==> config.mk <==
export PLATFORM = ihp-sg13g2
export DESIGN_NAME = cpu_run_monitor
export DESIGN_NICKNAME = d
export VERILOG_FILES = /design/src/rtl/cpu_run_monitor.sv
export SDC_FILE = /design/constraint.sdc
export NUM_CORES = 1
export LEC_CHECK = 0
export ABC_AREA = 1
export BUFFER_PORTS_ARGS = -buffer_cell sg13g2_buf_2
export CORE_ASPECT_RATIO = 1.5
export CORE_MARGIN = 30
export CORE_UTILIZATION = 50
export CTS_BUF_LIST = sg13g2_buf_4 sg13g2_buf_8 sg13g2_buf_16
export DETAILED_ROUTE_END_ITERATION = 10
export PLACE_DENSITY = 0.84
export SLEW_MARGIN = 20
export SYNTH_ARGS = -nofsm -noshare
export SYNTH_HDL_FRONTEND = slang
export SYNTH_SLANG_ARGS = --single-unit
==> constraint.sdc <==
create_clock -name clk -period 1.9 [get_ports clk]
set_clock_uncertainty 0.2 [all_clocks]
set_input_delay 0.285 -clock clk [delete_from_list [all_inputs] [get_ports clk]]
set_output_delay 0.285 -clock clk [all_outputs]
set_load 0.02 [all_outputs]
==> src/rtl/cpu_run_monitor.sv <==
// cpu_run_monitor: run sequencer and result checker for the accumulator CPU.
// Pulses CPU reset, counts cycles/fetches, flags halt, timeout and livelock.
module cpu_run_monitor #(
  parameter int PC_WIDTH     = 5,
  parameter int AC_WIDTH     = 8,
  parameter int RST_CYCLES   = 2,
  parameter int MAX_CYCLES   = 1000,
  parameter int STALL_CYCLES = 16,
  parameter int CNT_WIDTH    = 16
) (
  input  logic                 clk,
  input  logic                 rst,
  input  logic                 start,
  input  logic                 halt,
  input  logic                 ld_ir,
  input  logic [PC_WIDTH-1:0]  pc,
  input  logic [AC_WIDTH-1:0]  acc,
  input  logic [AC_WIDTH-1:0]  exp_acc,
  input  logic [PC_WIDTH-1:0]  exp_pc,
  output logic                 cpu_rst,
  output logic                 busy,
  output logic                 done,
  output logic                 pass,
  output logic [1:0]           err_code,
  output logic [CNT_WIDTH-1:0] cycles,
  output logic [CNT_WIDTH-1:0] instrs,
  output logic [AC_WIDTH-1:0]  final_acc
);

  localparam int RW = (RST_CYCLES > 1) ? $clog2(RST_CYCLES) : 1;
  localparam int SW = (STALL_CYCLES > 1) ? $clog2(STALL_CYCLES) : 1;

  localparam logic [RW-1:0] RST_LD = RW'(RST_CYCLES - 1);
  localparam logic [SW-1:0] STALL_LIM = SW'(STALL_CYCLES - 1);
  localparam logic [CNT_WIDTH-1:0] CYC_LIM = CNT_WIDTH'(MAX_CYCLES - 1);

  typedef enum logic [1:0] {
    IDLE,
    RESET,
    RUN,
    DONE
  } state_t;

  state_t state, state_nx;

  logic [RW-1:0]       rcnt;
  logic [SW-1:0]       stall;
  logic [PC_WIDTH-1:0] prev_pc;
  logic [AC_WIDTH-1:0] xacc;
  logic [PC_WIDTH-1:0] xpc;
  logic                hit;
  logic [1:0]          code;

  assign cpu_rst = (state != RUN);
  assign busy    = (state == RESET) || (state == RUN);
  assign done    = (state == DONE);

  // Run-end detection; halt outranks timeout, timeout outranks livelock.
  always_comb begin
    hit  = 1'b0;
    code = 2'd0;
    if (halt) begin
      hit  = 1'b1;
      code = ((acc == xacc) && (pc == xpc)) ? 2'd0 : 2'd1;
    end else if (cycles == CYC_LIM) begin
      hit  = 1'b1;
      code = 2'd2;
    end else if (stall == STALL_LIM) begin
      hit  = 1'b1;
      code = 2'd3;
    end
  end

  // Next-state: start only honoured from IDLE or DONE.
  always_comb begin
    state_nx = state;
    unique case (state)
      IDLE:    if (start) state_nx = RESET;
      RESET:   if (rcnt == '0) state_nx = RUN;
      RUN:     if (hit) state_nx = DONE;
      DONE:    if (start) state_nx = RESET;
      default: state_nx = IDLE;
    endcase
  end

  // State register.
  always_ff @(posedge clk or negedge rst) begin
    if (!rst) state <= IDLE;
    else      state <= state_nx;
  end

  // Counters, expected values and captured results.
  always_ff @(posedge clk or negedge rst) begin
    if (!rst) begin
      rcnt      <= '0;
      stall     <= '0;
      prev_pc   <= '0;
      xacc      <= '0;
      xpc       <= '0;
      cycles    <= '0;
      instrs    <= '0;
      err_code  <= '0;
      pass      <= 1'b0;
      final_acc <= '0;
    end else begin
      unique case (state)
        IDLE, DONE: begin
          if (start) begin
            xacc      <= exp_acc;
            xpc       <= exp_pc;
            cycles    <= '0;
            instrs    <= '0;
            err_code  <= '0;
            pass      <= 1'b0;
            final_acc <= '0;
            stall     <= '0;
            rcnt      <= RST_LD;
          end
        end
        RESET: begin
          if (rcnt != '0) begin
            rcnt <= rcnt - 1'b1;
          end else begin
            prev_pc <= pc;
            stall   <= '0;
          end
        end
        RUN: begin
          if (!(&cycles)) cycles <= cycles + 1'b1;
          if (ld_ir && !(&instrs)) instrs <= instrs + 1'b1;
          prev_pc <= pc;
          stall   <= (pc != prev_pc) ? '0 : stall + 1'b1;
          if (hit) begin
            final_acc <= acc;
            err_code  <= code;
            pass      <= (code == 2'd0);
          end
        end
        default: ;
      endcase
    end
  end

endmodule

==> summary.txt <==
Route
  • Top routing layer used: Metal5
  • DR DRC count: 0
  • WL Metal3: slightly below 6 mm
  • Via density: approximately 5.8
  • First-pass DRT Iterations: 5
  • Vias: 3557
  • Wirelength, routed: 15.7 mm
  • Iteration-0 DRC Markers: 359
  • WL Metal4: 1.03 mm
  • Wire per inst: approximately 26 um
  • Post-route ant nets: 0
  • Routed length on Metal2: just under 9 mm

Logic synthesis
  • Synthesized area: 6380 um^2
  • Avg Cell Area, Syn: ~15 um^2
  • Syn Inst Count: around 420
  • Yosys cell types: 27
  • Post-Syn Nets: between 400 and 500
  • Yosys reg bits: 68
  • Post-synthesis sequential area ratio: 0.522
  • Ys Warns: 1
  • Top_reg_cell synth: dfrbpq_1

Clock network
  • CTS Buf Count: 17
  • Root buffer cell: buf_4
  • Clk buf depth: 2
  • CTS sink cnt: about 70
  • Htree depth: 4
  • CTS tree: done
  • Worst-Skew Late Latency: 0.46 ns
  • Worst-path clk slew: 0.03 ns

Final layout
  • Ratio of cells with drive above 1 in the final layout: 0.257
  • Layout net count: approximately 630
  • Synth-to-layout area growth: 39.4%
  • Fin cells: around 600
  • Diode count: 0
  • Fillers: 545

STA
  • Least-Margin Pin Slew: 0.332 ns
  • Final min period: around 1.9 ns
  • Highest clock rate: 532 MHz
  • Final WS setup: about 0.019 ns
  • Rel. slew slack: 0.868
  • Max-fanout violation count: 1
  • RSZ-0062 raised after global routing: yes
  • Final period util: 0.990
  • # setup viols final: 0
  • Final Hold Fails: 0
  • Pins over their slew limit: 0

GRT
  • Largest net degree at the start of global routing: 17
  • Antenna violations before repair: 0
  • All-Layer GR Usage: 0.0683
  • First-pass GRT wire length: 22.8 mm
  • Vias in the first global route: 3410
  • Grt ovf: 0

Floorplanning
  • Die Y: 198 um
  • # rows: 36
  • Core area: 12500 um^2
  • Die ar.: 30200 um^2
  • # IOs: 77
  • Initial core utilization: 0.512
  • Tapcell Cnt: 0
  • Die Wd: 152 um

Pwr
  • PD cells: 668 nW/um^2
  • VDD IR-drop max: around 11 mV
  • Leakage power: 300 nW

Placed design
  • Routability cong.: around 0.53
  • Pre-CTS WS: -0.00479 ns
  • Hpwl dp: 10.8 mm
  • Dpl cells: 533
  • IO Port Bufs: 76

Min path
  • Hold worst-path end: err_code[0]
  • Hold path startpoint: err_code[0]
  • Hold WC Path Type: flop to flop
  • Worst hold path cell count: 2

Status
  • Status: complete, but fails checks
  • Failing checks: max-fanout violations

Worst setup path
  • Flop-to-flop setup slack: a little under 0.02 ns
  • CP Max Fanout: 8
  • CP required: 2.03 ns
  • CP Launch Type: flop
  • Setup CP Type: flop to flop
  • Setup crit end kind: flop
  • Worst r2r src: cycles[1]
  • FF-to-FF End: cycles[5]
  • Arrival time worst endpoint: 2.01 ns
  • FF-to-FF path depth: 17

Job
  • Max-cap violations: 0
==> area by class of cell <==
cell class	count	area [um^2]	area share
timing repair buffer	170	1720	0.193
multi-input combinational	281	2670	0.300
sequential	68	3340	0.375
inverter	63	350	0.0393
clock buffer	17	740	0.0832
clock inverter	15	81.6	0.00917
==> where the power goes <==
group	switching, mW	internal, mW
combinational	0.898	0.621
clock	0.523	1.31
sequential	0.158	2.44
total	1.58	4.37
==> layout by cell type (no fill, tap or decap), types with 4 or more instances in the layout <==
cell type       n
a21oi_1        12
a221oi_1        4
buf_1          56
buf_16         16
buf_2          80
buf_8           4
dfrbpq_1       62
dfrbpq_2        6
dlygate4sd3_1  30
inv_1          74
inv_2           4
mux2_1          8
nand2_1        52
nand2_2        38
nand2b_1        6
nand3_1        28
nand4_1         5
nor2_1         33
nor2_2          4
nor3_1         15
nor3_2          4
o21ai_1        53
xor2_1          6
==> critical path: stages, from the launching register on <==
cell and delay [ns]:
dfrbpq_2 0.22, nand2_2 0.06, inv_2 0.05, nand2_2 0.06, nor2_2 0.09, nand2_2 0.07, nor3_2 0.12, nand2_2 0.07
inv_2 0.04, nand2_2 0.05, nor2b_2 0.06, nand3_1 0.08, o21ai_1 0.15, nand2_2 0.09, nor2_2 0.13, buf_8 0.12
nand2_1 0.05, o21ai_1 0.04
==> synthesized netlist by cell type (all sizes together) (2+ instances only) <==
library cell	n	area [um^2]
nor2	37	276
nand4	5	54.4
o21ai	53	481
buf	12	140
a221oi	4	58.1
nand2	90	697
a22oi	3	32.5
a21o	3	38.1
nor2b	2	21.8
nand3	28	254
dfrbpq	68	3330
nor4	3	32.7
a21oi	12	109
xor2	6	87.1
nand2b	6	54.4
inv	63	345
mux2	8	145
nor3	19	201
==> state kept, by name (all words and copies together), names as in the netlist <==
signal,cells
pass,1
xpc,5
err_code,2
final_acc,8
xacc,8
instrs,16
stall,4
cycles,16
state,2
prev_pc,5
rcnt,1
==> metal layers <==
layer | track usage | vias to the layer above
Metal2 | 0.184 | 1577
Metal5 | 0 | -
Metal3 | 0.0951 | 164
Metal1 | - | 1807
Metal4 | 0.00572 | 9
==> worst max path at each step <==
| stage | start | endpoint | slack, ns | cells after the start |
|---|---|---|---|---|
| floorplan | instrs[1] | instrs[14] | -0.03 | 13 |
| global placement | cycles[0] | cycles[11] | 0.07 | 17 |
| detailed placement | cycles[0] | cycles[1] | -0.005 | 17 |
| CTS | cycles[0] | cycles[8] | 0.01 | 17 |
| global route | cycles[1] | cycles[6] | -0.12 | 17 |
| finish | cycles[1] | cycles[5] | 0.02 | 17 |
==> metrics by stage <==
stage | instance area [um^2] | utilization | power (mW) | hold WS [ns] | setup TNS, ns
global placement | 7290 | 0.585 | 3.82 | 0.0714 | 0
CTS | 8650 | 0.694 | 5.79 | 0.101 | 0
floorplan | 6400 | - | 3.43 | 0.0614 | -0.305
detailed placement | 7290 | 0.585 | 3.87 | 0.0908 | -0.0106
finish | 8900 | 0.713 | 5.95 | 0.0971 | 0
global route | 8900 | 0.713 | 6.21 | 0.114 | -2.23
==> cells by family after synthesis <==
group           Yosys count  share of synthesized area
flops                    68                      0.522
xor+xnor                  6                     0.0136
compound gates           75                      0.113
simple gates            192                      0.253
mux                       8                     0.0227
buf+inv                  75                     0.0759
==> repair_timing <==
action | CTS | global route
endpoints found under the hold margin | 36 | 0
pin swaps | 2 | 9
hold buffers | 30 | 0
setup endpoints to repair | 14 | 33
cloned | 0 | 0
gates resized for setup | 6 | 33
setup buffers | 3 | 16
(Power assumes the default switching activity.)
